`src/rtl/sha256_uart_tx.sv`:
```
// sha256_uart_tx: captures a digest in one handshake and sends it as NUM_BYTES UART frames,
// most-significant byte first, LSB-first within a byte. Define SHA_TX_TWO_STOP_EN for 8N2 framing.
module sha256_uart_tx #(
  parameter int CLKS_PER_BIT = 868,
  parameter int NUM_BYTES    = 32
) (
  input  logic                   clk,
  input  logic                   rst_n,
  input  logic [8*NUM_BYTES-1:0] digest_in,
  input  logic                   digest_valid,
  output logic                   digest_ready,
  output logic                   data_out,
  output logic                   busy,
  output logic                   done
);

  localparam int CW = (CLKS_PER_BIT > 1) ? $clog2(CLKS_PER_BIT) : 1;
  localparam int BW = (NUM_BYTES > 1) ? $clog2(NUM_BYTES) : 1;
  localparam int DW = 8 * NUM_BYTES;
`ifdef SHA_TX_TWO_STOP_EN
  localparam logic [2:0] STOP_LAST = 3'd1;
`else
  localparam logic [2:0] STOP_LAST = 3'd0;
`endif
  localparam logic [CW-1:0] BAUD_LAST = CW'(CLKS_PER_BIT - 1);
  localparam logic [BW-1:0] BYTE_LAST = BW'(NUM_BYTES - 1);

  typedef enum logic [1:0] {
    IDLE  = 2'd0,
    START = 2'd1,
    DATA  = 2'd2,
    STOP  = 2'd3
  } state_t;

  state_t          state_q, state_d;
  logic [CW-1:0]   baud_q, baud_d;
  logic [2:0]      bit_q, bit_d;
  logic [BW-1:0]   byte_q, byte_d;
  logic [DW-1:0]   shreg_q, shreg_d;
  logic            data_out_q, data_out_d;
  logic            done_q, done_d;
  logic            baud_last_s;
  logic [7:0]      cur_byte_s;

  assign baud_last_s  = (baud_q == BAUD_LAST);
  assign digest_ready = (state_q == IDLE);
  assign busy         = (state_q != IDLE);
  assign data_out     = data_out_q;
  assign done         = done_q;

  // State, counters, shift register and registered line/done outputs.
  always_ff @(posedge clk or negedge rst_n) begin
    if (!rst_n) begin
      state_q    <= IDLE;
      baud_q     <= '0;
      bit_q      <= 3'd0;
      byte_q     <= '0;
      shreg_q    <= '0;
      data_out_q <= 1'b1;
      done_q     <= 1'b0;
    end else begin
      state_q    <= state_d;
      baud_q     <= baud_d;
      bit_q      <= bit_d;
      byte_q     <= byte_d;
      shreg_q    <= shreg_d;
      data_out_q <= data_out_d;
      done_q     <= done_d;
    end
  end

  // Next-state logic; bit_q also counts stop-bit periods in the two-stop build.
  always_comb begin
    state_d = state_q;
    baud_d  = baud_q;
    bit_d   = bit_q;
    byte_d  = byte_q;
    shreg_d = shreg_q;
    done_d  = 1'b0;
    case (state_q)
      IDLE: begin
        if (digest_valid) begin
          shreg_d = digest_in;
          byte_d  = '0;
          bit_d   = 3'd0;
          baud_d  = '0;
          state_d = START;
        end else begin
          state_d = IDLE;
        end
      end
      START: begin
        if (baud_last_s) begin
          baud_d  = '0;
          bit_d   = 3'd0;
          state_d = DATA;
        end else begin
          baud_d = baud_q + CW'(1);
        end
      end
      DATA: begin
        if (baud_last_s) begin
          baud_d = '0;
          if (bit_q == 3'd7) begin
            bit_d   = 3'd0;
            state_d = STOP;
          end else begin
            bit_d = bit_q + 3'd1;
          end
        end else begin
          baud_d = baud_q + CW'(1);
        end
      end
      STOP: begin
        if (baud_last_s) begin
          baud_d = '0;
          if (bit_q < STOP_LAST) begin
            bit_d = bit_q + 3'd1;
          end else if (byte_q < BYTE_LAST) begin
            bit_d   = 3'd0;
            shreg_d = shreg_q << 8;
            byte_d  = byte_q + BW'(1);
            state_d = START;
          end else begin
            bit_d   = 3'd0;
            state_d = IDLE;
            done_d  = 1'b1;
          end
        end else begin
          baud_d = baud_q + CW'(1);
        end
      end
      default: begin
        state_d = IDLE;
        baud_d  = '0;
        bit_d   = 3'd0;
      end
    endcase
  end

  // Line level decoded from the next state so data_out changes on the same edge as the state.
  always_comb begin
    cur_byte_s = shreg_d[DW-1 -: 8];
    data_out_d = 1'b1;
    case (state_d)
      IDLE:    data_out_d = 1'b1;
      START:   data_out_d = 1'b0;
      DATA:    data_out_d = cur_byte_s[bit_d];
      STOP:    data_out_d = 1'b1;
      default: data_out_d = 1'b1;
    endcase
  end

endmodule

```
`config.mk`:
```
export PLATFORM = ihp-sg13g2
export DESIGN_NAME = sha256_uart_tx
export DESIGN_NICKNAME = d
export VERILOG_FILES = /design/src/rtl/sha256_uart_tx.sv
export SDC_FILE = /design/constraint.sdc
export NUM_CORES = 1
export LEC_CHECK = 0
export ABC_CLOCK_PERIOD_IN_PS = 1760
export BUFFER_PORTS_ARGS = -buffer_cell sg13g2_buf_2
export CAP_MARGIN = 20
export CORE_ASPECT_RATIO = 0.9
export CORE_MARGIN = 24
export CORE_UTILIZATION = 55
export CTS_CLUSTER_SIZE = 6
export DETAILED_ROUTE_END_ITERATION = 6
export PLACE_DENSITY = 0.82
export SETUP_SLACK_MARGIN = 0.15
export SYNTH_ARGS = -nofsm -noshare
export SYNTH_HDL_FRONTEND = slang
export SYNTH_SLANG_ARGS = --single-unit
export TNS_END_PERCENT = 1
```
`constraint.sdc`:
```
create_clock -name clk -period 1.76 [get_ports clk]
set_input_delay 0.352 -clock clk [delete_from_list [all_inputs] [get_ports clk]]
set_output_delay 0.352 -clock clk [all_outputs]
set_load 0.05 [all_outputs]
```
`ihp-sg13g2_excerpts/config.mk`:
```
# Some lines of ihp-sg13g2/config.mk
# The design's config.mk overrides what is set with ?=.
export DONT_USE_CELLS += \
sg13g2_lgcp_1 \
sg13g2_sighold \
sg13g2_slgcp_1 \
sg13g2_dfrbp_2
export IO_PLACER_V ?= Metal2
export IO_PLACER_H ?= Metal3
export CORE_MARGIN ?= 17.5
export PLACE_DENSITY ?= 0.65
export MIN_ROUTING_LAYER    ?= Metal2
export MAX_ROUTING_LAYER    ?= Metal5
```
`ihp-sg13g2_excerpts/tech.lef`:
```
# Some lines of ihp-sg13g2/lef/sg13g2_tech.lef
LAYER Metal1
  TYPE ROUTING ;
  DIRECTION HORIZONTAL ;
  PITCH 0.42 ;
  WIDTH 0.16 ;
END Metal1
LAYER Metal2
  TYPE ROUTING ;
  DIRECTION VERTICAL ;
  PITCH 0.48 ;
  WIDTH 0.20 ;
END Metal2
LAYER Metal3
  TYPE ROUTING ;
  DIRECTION HORIZONTAL ;
  PITCH 0.42 ;
  WIDTH 0.20 ;
END Metal3
LAYER Metal4
  TYPE ROUTING ;
  DIRECTION VERTICAL ;
  PITCH 0.48 ;
  WIDTH 0.20 ;
END Metal4
LAYER Metal5
  TYPE ROUTING ;
  DIRECTION HORIZONTAL ;
  PITCH 0.42 ;
  WIDTH 0.20 ;
END Metal5
# Some lines of ihp-sg13g2/lef/sg13g2_stdcell.lef
SITE CoreSite
  CLASS CORE ;
  SIZE 0.48 BY 3.78 ;
END CoreSite
```
`ihp-sg13g2_excerpts/setRC.tcl`:
```
# Some lines of ihp-sg13g2/setRC.tcl
# kohm/um and pF/um, for estimates until the routed wires are extracted.
set_layer_rc -layer Metal2 -resistance 2.53519E-03 -capacitance 1.69121E-04
set_layer_rc -layer Metal3 -resistance 1.54329E-03 -capacitance 1.82832E-04
set_layer_rc -layer Metal4 -resistance 6.31424E-04 -capacitance 1.66454E-04
set_layer_rc -layer Metal5 -resistance 6.84051E-04 -capacitance 8.57431E-05
set_wire_rc -signal -resistance 2.07259E-03 -capacitance 1.73072E-04
set_wire_rc -clock -resistance 2.48603E-03 -capacitance 1.44812E-04
```
`ihp-sg13g2_excerpts/cells.lib`:
```
/* An excerpt, not the whole library; the values are those that the flow read. It holds, for a
   selection of cell families, the type with the most total area after synthesis (run 1). Some cells
   of the worst setup path after synthesis (run 1) are included. Delay tables are given for some
   arcs of that path, cut to the rows and columns near its slews and loads. Where several tables fit
   an arc's edges, the slowest sets its delay; tables that set no delay on this path are left out.
   The other tables are samples, cut to their first index points. Everything else is left out. */
/* ihp-sg13g2/lib/sg13g2_stdcell_typ_1p20V_25C.lib */
library (sg13g2_stdcell_typ_1p20V_25C) {
  delay_model : table_lookup;
  capacitive_load_unit (1,pf);
  leakage_power_unit : "1pW";
  time_unit : "1ns";
  voltage_unit : "1V";
  nom_temperature : 25;
  nom_voltage : 1.2;
  operating_conditions (sg13g2_stdcell_typ_1p20V_25C) {
    process : 1;
    temperature : 25;
    voltage : 1.2;
  }
  lu_table_template (TIMING_DELAY_7x7ds1) {
    variable_1 : input_net_transition;
    variable_2 : total_output_net_capacitance;
  }
  power_lut_template (passive_POWER_7x1ds1) {
    variable_1 : input_transition_time;
  }
  cell (sg13g2_a21o_1) {
    area : 12.7008;
    pin (X) {
      direction : "output";
      function : "((A1*A2)+B1)";
      timing () {
        related_pin : "A1";
        timing_sense : positive_unate;
        timing_type : combinational;
        when : "!B1";
        cell_rise (TIMING_DELAY_7x7ds1) {
          index_1 ("0.0186, 0.0966, 0.174");
          index_2 ("0.001, 0.0234");
          values ( \
            "0.0807687, 0.15146", \
            "0.116643, 0.187459", \
            "0.142067, 0.214006" \
          );
        }
      }
    }
    pin (A1) {
      direction : "input";
      capacitance : 0.00271758;
    }
    pin (A2) {
      direction : "input";
      capacitance : 0.00280734;
    }
    pin (B1) {
      direction : "input";
      capacitance : 0.00263163;
    }
  }
  cell (sg13g2_a22oi_1) {
    area : 10.8486;
    cell_leakage_power : 138.865;
    pin (Y) {
      direction : "output";
      function : "!((A1*A2)+(B1*B2))";
    }
    pin (A1) {
      direction : "input";
      capacitance : 0.00310361;
    }
    pin (A2) {
      direction : "input";
      capacitance : 0.00309569;
    }
    pin (B1) {
      direction : "input";
      capacitance : 0.00303787;
    }
    pin (B2) {
      direction : "input";
      capacitance : 0.00301539;
    }
  }
  cell (sg13g2_buf_1) {
    area : 7.2576;
    cell_leakage_power : 110.317;
    pin (X) {
      direction : "output";
      function : "A";
    }
    pin (A) {
      direction : "input";
      capacitance : 0.00226339;
    }
  }
  cell (sg13g2_buf_4) {
    area : 14.5152;
    pin (X) {
      direction : "output";
      function : "A";
      timing () {
        related_pin : "A";
        timing_sense : positive_unate;
        timing_type : combinational;
        cell_fall (TIMING_DELAY_7x7ds1) {
          index_1 ("0.0186, 0.0966");
          index_2 ("0.001, 0.0936, 0.156");
          values ( \
            "0.0624446, 0.126646, 0.162059", \
            "0.0998451, 0.165055, 0.200625" \
          );
        }
      }
    }
    pin (A) {
      direction : "input";
      capacitance : 0.00370215;
    }
  }
  cell (sg13g2_buf_8) {
    area : 23.5872;
    pin (X) {
      direction : "output";
      function : "A";
      timing () {
        related_pin : "A";
        timing_sense : positive_unate;
        timing_type : combinational;
        cell_rise (TIMING_DELAY_7x7ds1) {
          index_1 ("0.0186, 0.0966");
          index_2 ("0.001, 0.1872");
          values ( \
            "0.0558704, 0.128711", \
            "0.0936785, 0.167695" \
          );
        }
      }
    }
    pin (A) {
      direction : "input";
      capacitance : 0.00856578;
    }
  }
  cell (sg13g2_dfrbpq_1) {
    area : 48.9888;
    cell_leakage_power : 510.516;
    pin (Q) {
      direction : "output";
      function : "IQ";
      timing () {
        related_pin : "CLK";
        timing_sense : non_unate;
        timing_type : rising_edge;
        cell_fall (TIMING_DELAY_7x7ds1) {
          index_1 ("0.0186, 0.0966");
          index_2 ("0.001, 0.0234");
          values ( \
            "0.154285, 0.209118", \
            "0.191894, 0.246853" \
          );
        }
      }
    }
    pin (CLK) {
      direction : "input";
      capacitance : 0.00276968;
      internal_power () {
        rise_power (passive_POWER_7x1ds1) {
          index_1 ("0.0186, 0.0966");
          values ( \
            "0.0110468, 0.0106605" \
          );
        }
      }
    }
    pin (D) {
      direction : "input";
      capacitance : 0.00141962;
    }
    pin (RESET_B) {
      direction : "input";
      capacitance : 0.00508666;
    }
    ff (IQ,IQN) {
      clear : "RESET_B'";
      clocked_on : "CLK";
      next_state : "D";
    }
  }
  cell (sg13g2_mux4_1) {
    area : 38.1024;
    pin (X) {
      direction : "output";
      function : "(A0*(!S0*!S1))+(A1*(S0*!S1))+(A2*(!S0*S1))+(A3*(S0*S1))";
      timing () {
        related_pin : "S0";
        timing_sense : negative_unate;
        timing_type : combinational;
        when : "(A2 * !A3 * S1)";
        cell_fall (TIMING_DELAY_7x7ds1) {
          index_1 ("0.0186, 0.0966");
          index_2 ("0.001, 0.0234");
          values ( \
            "0.194835, 0.275779", \
            "0.234428, 0.315231" \
          );
        }
      }
    }
    pin (A0) {
      direction : "input";
      capacitance : 0.0027824;
    }
    pin (A1) {
      direction : "input";
      capacitance : 0.00275974;
    }
    pin (A2) {
      direction : "input";
      capacitance : 0.00278105;
    }
    pin (A3) {
      direction : "input";
      capacitance : 0.00284281;
    }
    pin (S0) {
      direction : "input";
      capacitance : 0.00824878;
    }
    pin (S1) {
      direction : "input";
      capacitance : 0.00501805;
    }
  }
  cell (sg13g2_nand2_1) {
    area : 7.2576;
    cell_leakage_power : 81.2456;
    pin (Y) {
      direction : "output";
      function : "!(A*B)";
    }
    pin (A) {
      direction : "input";
      capacitance : 0.00288593;
    }
    pin (B) {
      direction : "input";
      capacitance : 0.00297812;
    }
  }
  cell (sg13g2_nand3_1) {
    area : 9.072;
    pin (Y) {
      direction : "output";
      function : "!(A*B*C)";
      timing () {
        related_pin : "B";
        timing_sense : negative_unate;
        timing_type : combinational;
        cell_rise (TIMING_DELAY_7x7ds1) {
          index_1 ("0.0186, 0.0966");
          index_2 ("0.001, 0.0234, 0.039");
          values ( \
            "0.0295372, 0.0930953, 0.136422", \
            "0.057047, 0.136423, 0.18092" \
          );
        }
      }
    }
    pin (A) {
      direction : "input";
      capacitance : 0.00287977;
    }
    pin (B) {
      direction : "input";
      capacitance : 0.00300949;
    }
    pin (C) {
      direction : "input";
      capacitance : 0.00297917;
    }
  }
  cell (sg13g2_or4_1) {
    area : 14.5152;
    pin (X) {
      direction : "output";
      function : "(A+B+C+D)";
      timing () {
        related_pin : "A";
        timing_sense : positive_unate;
        timing_type : combinational;
        cell_fall (TIMING_DELAY_7x7ds1) {
          index_1 ("0.0186, 0.0966");
          index_2 ("0.001, 0.0234");
          values ( \
            "0.186325, 0.273292", \
            "0.21251, 0.299456" \
          );
        }
      }
    }
    pin (A) {
      direction : "input";
      capacitance : 0.00258785;
    }
    pin (B) {
      direction : "input";
      capacitance : 0.00249715;
    }
    pin (C) {
      direction : "input";
      capacitance : 0.00246439;
    }
    pin (D) {
      direction : "input";
      capacitance : 0.00238229;
    }
  }
}
```
== Word level (Yosys, flattened, before mapping) ==
Index checks and enable logic that the tools add are counted.
Word-level totals
  RAM bits: 0
  bits in read-only memories: 0
  latch bits: 0
  bits of input ports: 259
  memories kept: 0
  flip-flop bits (word level): 278
Operators by class
  mux-type cells: 29
  shift-type cells: 0
  divide/modulo/power cells: 0
  $mul: 0
  equal/unequal tests: 11
  bitwise gates (word level): 0
  order comparisons: 2
  reductions and logical operators: 8
  add/subtract/negate cells: 3
Operators by type and width (count)
  $mux W256: 3
  $pmux W256 S2: 1
  $mux W10: 2
  $pmux W10 S2: 1
  $mux W5: 3
  $mux W3: 4
  $add A10 B1 Y10 const B: 1
  $eq A10 B10 Y1 const B: 1
  $pmux W5 S2: 1
  $pmux W3 S3: 1
  $eq A2 B2 Y1 const B: 4
  $mux W2: 4
  $pmux W2 S4: 1
  $mux W1: 6
  $ne A2 B2 Y1 const B: 3
  $add A5 B1 Y5 const B: 1
  $lt A5 B5 Y1 const B: 1
  $eq A2 B1 Y1 const B: 2
  $logic_not A2 Y1: 2
  $lt A3 B4 Y1 const B: 1
  $reduce_and A4 Y1: 1
  $reduce_bool A2 Y1: 2
  $reduce_or A2 Y1: 2
  $add A3 B1 Y3 const B: 1
  4 further kinds: 4

== Depth between registers and ports, before layout ==
Gate-level depths: netlist (run 1).
  depth in word-level cells: 7
  mapped depth: 13

== Worst setup path after synthesis (run 1) ==
No wires, ideal clock.
  path kind: reg2reg
  start: register baud_q[4]
  end: register data_out_q, in the netlist data_out
  setup slack: 264 ps
  arrival time: 1379 ps
  cell stages (with the launch flop): 11
  cell sequence: dfrbpq_1 > buf_4 > nand2b_2 > or4_1 > buf_4 > or4_1 > nand3_1 > buf_8 > mux4_1 > a22oi_1 > a21o_1
On the way
  cells in the longest elaborated chain, start to end: 6
  elaborated cells between the ends (all ways): 18
  classes of those cells: eq/ne (4); mux (12); reduce/logical (2)
Ends and longest elaborated chain
  start: declaration: RTL line 36  | logic [CW-1:0] baud_q, baud_d;
  start signal: assignment: RTL line 63  | baud_q <= baud_d;
  $eq A10 B10 Y1 (*): RTL line 45  | assign baud_last_s = (baud_q == BAUD_LAST);
  $mux W3 (on tied branches): RTL line 102, 115
  $pmux W3 S3 (*): RTL line 80  | case (state_q)
  net bit_d[2]: RTL line 37  | logic [2:0] bit_q, bit_d;
  $bmux W1 S3 (*): RTL line 148  | DATA: data_out_d = cur_byte_s[bit_d];
  $mux W1 (implied by the code) (*): RTL line 148
  $pmux W1 S3 (*): RTL line 145  | case (state_d)
  end signal: assignment: RTL line 67  | data_out_q <= data_out_d;
  end: declaration: RTL line 40  | logic data_out_q, data_out_d;
Mark *: on every way through the listed nets, which the timed path passes. The rest lies on a longest branch. The select of a mux whose other input is x is not followed.
A chain may end at the register's enable or synchronous reset.

== Final worst setup path (run 1) ==
  start: register baud_q[2]
  end: register data_out_q, in the netlist data_out
On the way
  cells in the longest elaborated chain, start to end: 6
  elaborated cells between the ends (all ways): 18
  classes of those cells: eq/ne (4); mux (12); reduce/logical (2)
Ends and longest elaborated chain
  $eq A10 B10 Y1 (*): RTL line 45
  $mux W3, or another cell as far along: RTL line 102  | if (baud_last_s) begin
  $pmux W3 S3, or another cell as far along: RTL line 80
  $bmux W1 S3, or another cell as far along: RTL line 148
  $mux W1 (implied by the code) or $reduce_or A2 Y1 (tied branches)
  $pmux W1 S3 (*): RTL line 145
Mark *: on every way between the ends. The rest lies on a longest branch, timed or not. The select of a mux whose other input is x is not followed.

== The excerpt's cells in the synthesized netlist (run 1) ==
Instances and area
  dfrbpq_1: count 278, area 13618.9 um^2
  nand2_1: count 516, area 3744.9 um^2
  a22oi_1: count 243, area 2636.2 um^2
  buf_1: count 57, area 413.7 um^2
  buf_8: count 9, area 212.3 um^2
  nand3_1: count 18, area 163.3 um^2
  buf_4: count 9, area 130.6 um^2
  a21o_1: count 4, area 50.8 um^2
  mux4_1: count 1, area 38.1 um^2
  or4_1: count 2, area 29.0 um^2
  other types (23): count 154, area 1509.6 um^2
  total: count 1291, area 22547.4 um^2

== Cell delays on the worst setup path before layout (run 1) ==
No wires, ideal clock.
Launch
  path kind: reg2reg
  clock arrival at the launching flip-flop: 0.0000 ns
Arcs
  dfrbpq_1: pins CLK to Q, transitions rise to fall, slew at the input 0.0000 ns, output load 0.0036 pF, cell delay 0.1515 ns
  buf_4: pins A to X, transitions fall to fall, slew at the input 0.0218 ns, output load 0.0170 pF, cell delay 0.0751 ns
  nand2b_2: pins A_N to Y, transitions fall to fall, slew at the input 0.0281 ns, output load 0.0145 pF, cell delay 0.1196 ns
  or4_1: pins A to X, transitions fall to fall, slew at the input 0.0634 ns, output load 0.0066 pF, cell delay 0.2232 ns
  buf_4: pins A to X, transitions fall to fall, slew at the input 0.0540 ns, output load 0.0323 pF, cell delay 0.1013 ns
  or4_1: pins C to X, transitions fall to fall, slew at the input 0.0401 ns, output load 0.0029 pF, cell delay 0.1807 ns
  nand3_1: pins B to Y, transitions fall to rise, slew at the input 0.0419 ns, output load 0.0087 pF, cell delay 0.0612 ns
  buf_8: pins A to X, transitions rise to rise, slew at the input 0.0610 ns, output load 0.0165 pF, cell delay 0.0826 ns
  mux4_1: pins S0 to X, transitions rise to fall, slew at the input 0.0238 ns, output load 0.0029 pF, cell delay 0.2044 ns
  a22oi_1: pins B1 to Y, transitions fall to rise, slew at the input 0.0382 ns, output load 0.0027 pF, cell delay 0.0749 ns
  a21o_1: pins A1 to X, transitions rise to rise, slew at the input 0.0677 ns, output load 0.0014 pF, cell delay 0.1047 ns
End of the path
  arrival time: 1.3790 ns
  required time: 1.6432 ns
  setup slack: 0.2642 ns

==> flow_metrics.env, run 1 <==
export IMPL_status="finished clean"
export IMPL_tritoncts="built"
export IMPL_hp_class="input pin to register"
export IMPL_cp_slowest_stage_delay_ns=0.31
export IMPL_yosysTopAreaCell="dfrbpq_1"
export IMPL_critPathSlowestCell="or4_1"
export IMPL_nFillCells=1822
export IMPL_fmax_mhz=613.4
export IMPL_cp_top_family="simple AND/OR/NAND/NOR gates"
export IMPL_globalplace_congestion=0.5815
export IMPL_multi_input_area_mm2=0.007835
export IMPL_ys_seq_area_frac=0.6040
export IMPL_rsz0062_at_grt="true"
export IMPL_path_cells="nand3b_1, or4_1, buf_1, or4_1, nand3_1, mux4_1, a22oi_1, a21o_1"
export IMPL_maxSlewViolCount=0
export IMPL_h_tree_depth=3
export IMPL_wl_metal3_mm=23.32
export IMPL_final_common_cell="nand2_1"
export IMPL_routed_wl_metal4_mm=2.078
export IMPL_endpoint_kind="register"
export IMPL_die_h_um=240.1
export IMPL_cellLeakagePower_nw=971.5
export IMPL_first_iter_violations=690
export IMPL_dieArea_mm2=0.06278
export IMPL_critical_path_buf_inv_count=1
export IMPL_synthesis_area_mm2=0.02256
export IMPL_numCtsBuffers=56
export IMPL_period_share=0.9262
export IMPL_crit_type="register to register"
export IMPL_setup_viol=0
export IMPL_cp_common_cell="or4_1"
export IMPL_yosys_warnings=1
export IMPL_num_vias=11130
export IMPL_cp_required_ns=1.95
export IMPL_regToRegSetupSlack_ns=0.13
export IMPL_finClkSkew_ns=0.006950
export IMPL_hold_buffers=0
export IMPL_antenna_left=0
export IMPL_clk_insertion_delay_late_ns=0.31
export IMPL_critPathMaxFanout=4
export IMPL_startpoint_type="register"
export IMPL_holdPathStages=3
export IMPL_route_detailed_drc=0
export IMPL_synthToLayoutAreaGrowth_pct=24.61
export IMPL_maxCapViolCount=0
export IMPL_drv_fanout=0
export IMPL_die_w_um=261.5
export IMPL_core_mm2=0.04028
export IMPL_clock_sinks=278
export IMPL_reg2regPathDepth=8
export IMPL_min_period_ns=1.630
export IMPL_ys_ff_latch=278
export IMPL_crit_start="baud_q[2]"
export IMPL_synth_top_area_share=0.6040
export IMPL_metal2Wirelength_mm=27.42
export IMPL_ys_types=33
export IMPL_crit_cells=8
export IMPL_worstMarginPinSlew_ns=0.2507
export IMPL_syn_inst=1291
export IMPL_wl_per_cell_um=30.70
export IMPL_grtUsageTotal=0.1077
export IMPL_grt_ovfl_total=0
export IMPL_post_dp_hpwl_mm=41.32
export IMPL_ir_worst_vdd_v=0.009769
export IMPL_seq_area_mm2=0.01362
export IMPL_slew_headroom=0.9000
export IMPL_dr_pass1_iters=7
export IMPL_synthTopCellsByArea="dfrbpq_1 (60%), nand2_1 (17%), a22oi_1 (12%)"
export IMPL_hold_violations=0
export IMPL_syn_area_per_cell_um2=17.47
export IMPL_syn_nets=1550
export IMPL_drive_above_1_share=0.2196
export IMPL_io_pins=263
export IMPL_antenna_found_initial=0
export IMPL_pwr_density_cell_mw_per_mm2=538.4
export IMPL_wirelength_mm=52.83
export IMPL_cts_root_buf="buf_8"
export IMPL_final_nets=1980
export IMPL_antennaDiodeCount=0
export IMPL_setup_tns_ns=0
export IMPL_taps=0
export IMPL_placementRows=50
export IMPL_cts_buffer_depth=3
export IMPL_r2r_start="baud_q[2]"
export IMPL_final_util=0.6978
export IMPL_grt_max_degree=9
export IMPL_io_buffers=262
export IMPL_final_cell_mix="nand2_1 (516), buf_2 (290), dfrbpq_1 (275)"
export IMPL_hp_start="digest_in[3]"
export IMPL_grt_pass1_vias=11360
export IMPL_start_util=0.5600
export IMPL_grt_pass1_wl_mm=79.65
export IMPL_clkSlewWorstSetupHoldPaths_ns=0.02
export IMPL_cp_arrival_ns=1.82
export IMPL_viasPerCell=6.467
==> sequential cells by signal (all words and copies together), names as in the netlist <==
name	count
shreg_q	256
baud_q	10
byte_q	5
bit_q	3
state_q	2
data_out	1
done	1
==> cells by family after synthesis <==
| family | count (synthesis) | share of synthesized area |
|---|---|---|
| buffers and inverters | 118 | 0.04933 |
| AND/OR/NAND/NOR | 591 | 0.2003 |
| flip-flops | 278 | 0.6040 |
| multiplexers | 4 | 0.004184 |
| AO/OA/AOI/OAI | 300 | 0.1422 |
==> what timing repair did <==
item	CTS	global route
resized for setup	2	21
setup endpoints to repair	139	236
pin swaps	0	6
setup buffers	0	8
==> metal layers <==
metal   up-vias  part of all wire  GRT usage
Metal5        -          0.000095          0
Metal4        2             0.039   0.001787
Metal3      327              0.44     0.1706
Metal2     5239              0.52     0.2688
Metal1     5562                 -          -
==> cell type report <==
type	instances	area share
Clock buffer	57	0.08502
Multi-Input combinational cell	895	0.2787
Sequential cell	278	0.4847
Clock inverter	1	0.0003873
Timing Repair Buffer	477	0.1482
Inverter	13	0.002969
==> final timing paths <==
check | to
max | data_out
min | shreg_q[3]
max reg2reg | data_out
min reg2reg | shreg_q[165]
max in group asynchronous | shreg_q[33]
min in group asynchronous | shreg_q[233]
==> synthesized netlist by cell type, drive strengths merged <==
cell type    n
a21o         4
a21oi       11
a221oi       6
a22oi      243
and2         8
and3         8
buf        105
dfrbpq     278
inv         13
mux2         3
mux4         1
nand2      517
nand2b       2
nand3       18
nand3b       4
nand4        1
nor2        15
nor2b        5
nor3         3
nor4         2
o21ai       36
or2          2
or3          4
or4          2
==> power breakdown <==
group	total, W	internal (W)	switching, W
Combinational	0.000330	0.000164	0.000166
Sequential	0.00849	0.00849	0
Clock	0.00631	0.00431	0.00199
==> tightest hold or removal path, stage by stage <==
cell	delay [ns]
buf_2	0.06
nand2_1	0.03
o21ai_1	0.04
==> through the flow <==
stage               worst slack [ns]  total power (W)  hold slack, ns  instance area, um^2  std cells
CTS                          0.08719          0.01514          0.1809                27990       1713
detailed placement           0.04343         0.008880          0.2788                25580       1655
floorplan                     0.2642         0.008566          0.2650                22560       1291
global route                 0.04433          0.01540          0.1765                28110       1721
finish                        0.1298          0.01513          0.2020                28110       1721
global placement              0.1286         0.008879          0.2752                25580       1654
(Power assumes the default switching activity.)
==> run 2, diff against run 1 <==
==> config.mk (replaced) <==
export PLATFORM = ihp-sg13g2
export DESIGN_NAME = sha256_uart_tx
export DESIGN_NICKNAME = d
export VERILOG_FILES = /design/src/rtl/sha256_uart_tx.sv
export SDC_FILE = /design/constraint.sdc
export NUM_CORES = 1
export LEC_CHECK = 0
export ABC_CLOCK_PERIOD_IN_PS = 1480
export BUFFER_PORTS_ARGS = -buffer_cell sg13g2_buf_2
export CAP_MARGIN = 20
export CORE_ASPECT_RATIO = 0.9
export CORE_MARGIN = 24
export CORE_UTILIZATION = 51
export CTS_BUF_LIST = sg13g2_buf_2
export CTS_CLUSTER_SIZE = 6
export DETAILED_ROUTE_END_ITERATION = 6
export PLACE_DENSITY = 0.8
export SETUP_SLACK_MARGIN = 0.15
export SYNTH_ARGS = -nofsm -noshare
export SYNTH_HDL_FRONTEND = slang
export SYNTH_SLANG_ARGS = --single-unit
==> constraint.sdc (replaced) <==
create_clock -name clk -period 1.48 [get_ports clk]
set_input_delay 0.296 -clock clk [delete_from_list [all_inputs] [get_ports clk]]
set_output_delay 0.296 -clock clk [all_outputs]
set_load 0.05 [all_outputs]
==> run 2 against run 1 <==
Against the previous run: the flow now finishes with violations (fanout limit, setup timing); count of clock-buffer cells in the layout is 24 higher; global-route usage up 1.6 points; sequential power is 18% higher; via count grew 36%; worst hold slack worse by 0.15 ns.
==> flow_metrics.env, run 2 (synthesis results as in run 1) <==
export IMPL_grt_ovfl_total=0
export IMPL_slew_headroom=0.8815
export IMPL_maxCapViolCount=0
export IMPL_antennaDiodeCount=0
export IMPL_grt_pass1_vias=12660
export IMPL_rsz0062_at_grt="true"
export IMPL_core_mm2=0.04349
export IMPL_io_buffers=262
export IMPL_clockPowerShare=0.232
export IMPL_antenna_left=0
export IMPL_die_w_um=269.7
export IMPL_min_period_ns=1.646
export IMPL_dp_cells=1685
export IMPL_placed_area_mm2=0.02618
export IMPL_crit_type="register to register"
export IMPL_status="finished, violations left"
export IMPL_largest_register_ffs=256
export IMPL_cts_buffer_depth=3
export IMPL_post_dp_hpwl_mm=42.20
export IMPL_final_area_mm2=0.03685
export IMPL_dieArea_mm2=0.06675
export IMPL_finClkSkew_ns=0.05038
export IMPL_postLayoutSetupSlackWorst_ns=-0.1661
export IMPL_start_util=0.5186
export IMPL_cellLeakagePower_nw=923.6
export IMPL_swShare=0.1735
export IMPL_nFillCells=1092
export IMPL_globalplace_congestion=0.5963
export IMPL_critPathMaxFanout=5
export IMPL_drive_above_1_share=0.4010
export IMPL_io_pins=263
export IMPL_final_common_cell="buf_2"
export IMPL_synthToLayoutAreaGrowth_pct=63.37
export IMPL_top_regs="shreg_q (256), baud_q (10), byte_q (5)"
export IMPL_final_cells=2095
export IMPL_ir_worst_vdd_v=0.006465
export IMPL_grt_pass1_wl_mm=96.01
export IMPL_cp_slowest_stage_delay_ns=0.19
export IMPL_viasPerCell=7.239
export IMPL_placementRows=52
export IMPL_clkSlewWorstSetupHoldPaths_ns=0.06
export IMPL_wirelength_mm=84.34
export IMPL_clock_sinks=278
export IMPL_cp_arrival_ns=2.01
export IMPL_maxSlewViolCount=0
export IMPL_clk_insertion_delay_late_ns=0.51
export IMPL_dr_pass1_iters=5
export IMPL_tritoncts="built"
export IMPL_first_iter_violations=1949
export IMPL_top_register="shreg_q"
export IMPL_p_comb_frac=0.060
export IMPL_pre_cts_slack_ns=-0.1671
export IMPL_pwr_density_cell_mw_per_mm2=382.8
export IMPL_p_int_w=0.01166
export IMPL_taps=0
export IMPL_grt_max_degree=17
export IMPL_num_vias=15170
export IMPL_path_cells="nand3b_1, buf_2, nor4_2, buf_4, mux2_2, a22oi_1, nor2b_1, a221oi_1, a21o_1"
export IMPL_grtUsageTotal=0.1238
export IMPL_h_tree_depth=4
export IMPL_setup_viol=176
export IMPL_p_sw_w=0.002447
export IMPL_cts_root_buf="buf_2"
export IMPL_violations="fanout limit, setup timing"
export IMPL_antenna_found_initial=1
export IMPL_seqPwrFrac=0.708
export IMPL_die_h_um=247.5
export IMPL_drv_fanout=1
export IMPL_numCtsBuffers=79
export IMPL_cp_required_ns=1.85
export IMPL_startpoint_type="register"
export IMPL_fmax_mhz=607.5
export IMPL_hp_class="input pin to register"
export IMPL_endpoint_kind="register"
export IMPL_critPathSlowestCell="dfrbpq_2"
export IMPL_final_nets=2324
export IMPL_route_detailed_drc=0
export IMPL_final_cell_mix="buf_2 (366), nand2_2 (286), dfrbpq_1 (273)"
export IMPL_period_share=1.112
export IMPL_hold_violations=0
export IMPL_wl_per_cell_um=40.26
export IMPL_worstMarginPinSlew_ns=0.2970
[run 2: changes by cell type in the layout (fill, tap and decap cells not counted), sizes merged]
cell / before / now
inv: 14 / 43
buf: 534 / 648
dlygate4sd3: 0 / 231
[run 2: what timing repair did]
item,in CTS,in global routing
setup buffers,45,23
gates cloned,0,0
endpoints found under the setup margin,255,259
resized for setup,555,98
hold endpoints to repair,56,175
pin swaps,142,113
hold buffers,56,175
[run 2: layout make-up]
| type | instances | area [um^2] | area share |
|---|---|---|---|
| inverters | 13 | 83.46 | 0.002265 |
| repair buffers | 798 | 13360 | 0.3626 |
| clock inverters | 30 | 166.9 | 0.004530 |
| clock buffers | 81 | 734.8 | 0.01994 |
| multi-input cells | 895 | 8874 | 0.2408 |
| flip-flops and latches | 278 | 13630 | 0.3698 |
[run 2: worst paths after layout]
check	slack, ns	depth (start not counted)	to	startpoint
setup / recovery	-0.17	9	data_out	baud_q[2]
hold / removal	0.06	3	shreg_q[50]	digest_in[50]
setup reg to reg	-0.17	9	data_out	baud_q[2]
hold reg to reg	0.30	2	shreg_q[175]	shreg_q[175]
max in group asynchronous	0.73	3	shreg_q[155]	rst_n
min in group asynchronous	0.27	2	shreg_q[167]	rst_n
[run 2: per-layer routing]
layer / track usage / share of wire / wire [um] / vias up
Metal5: 0 / 0.0018 / 156 / -
Metal2: 0.3176 / 0.50 / 41750 / 7397
Metal4: 0.008446 / 0.14 / 11870 / 32
Metal1: - / - / - / 6263
Metal3: 0.1841 / 0.36 / 30560 / 1474
[run 2: power by group through the flow]
stage	Sequential, W	Combinational (W)	Clock, W
after CTS	0.0100	0.000502	0.00296
after global routing	0.00996	0.000882	0.00354
final	0.00998	0.000852	0.00327
after detailed placement	0.0102	0.000408	0
after global placement	0.0102	0.000406	0
after floorplan	0.0102	0.00000407	0
[run 2: per-stage QoR]
step | hold WS [ns] | setup TNS, ns | power, W | util
final | 0.05597 | -5.727 | 0.01411 | 0.8472
after global placement | 0.2754 | -0.9701 | 0.01058 | 0.6013
after CTS | 0.00002567 | -0.03350 | 0.01348 | 0.7581
after detailed placement | 0.2789 | -8.467 | 0.01059 | 0.6018
after floorplan | 0.2650 | -0.004463 | 0.01019 | -
after global routing | -0.02804 | -16.78 | 0.01439 | 0.8472
[run 2: worst max-delay path, delay by kind of cell (launching register included)]
kind | cells | cell delay (ns)
compound gates | 3 | 0.52
simple gates | 3 | 0.37
buf+inv | 2 | 0.27
flops | 1 | 0.19
mux | 1 | 0.18
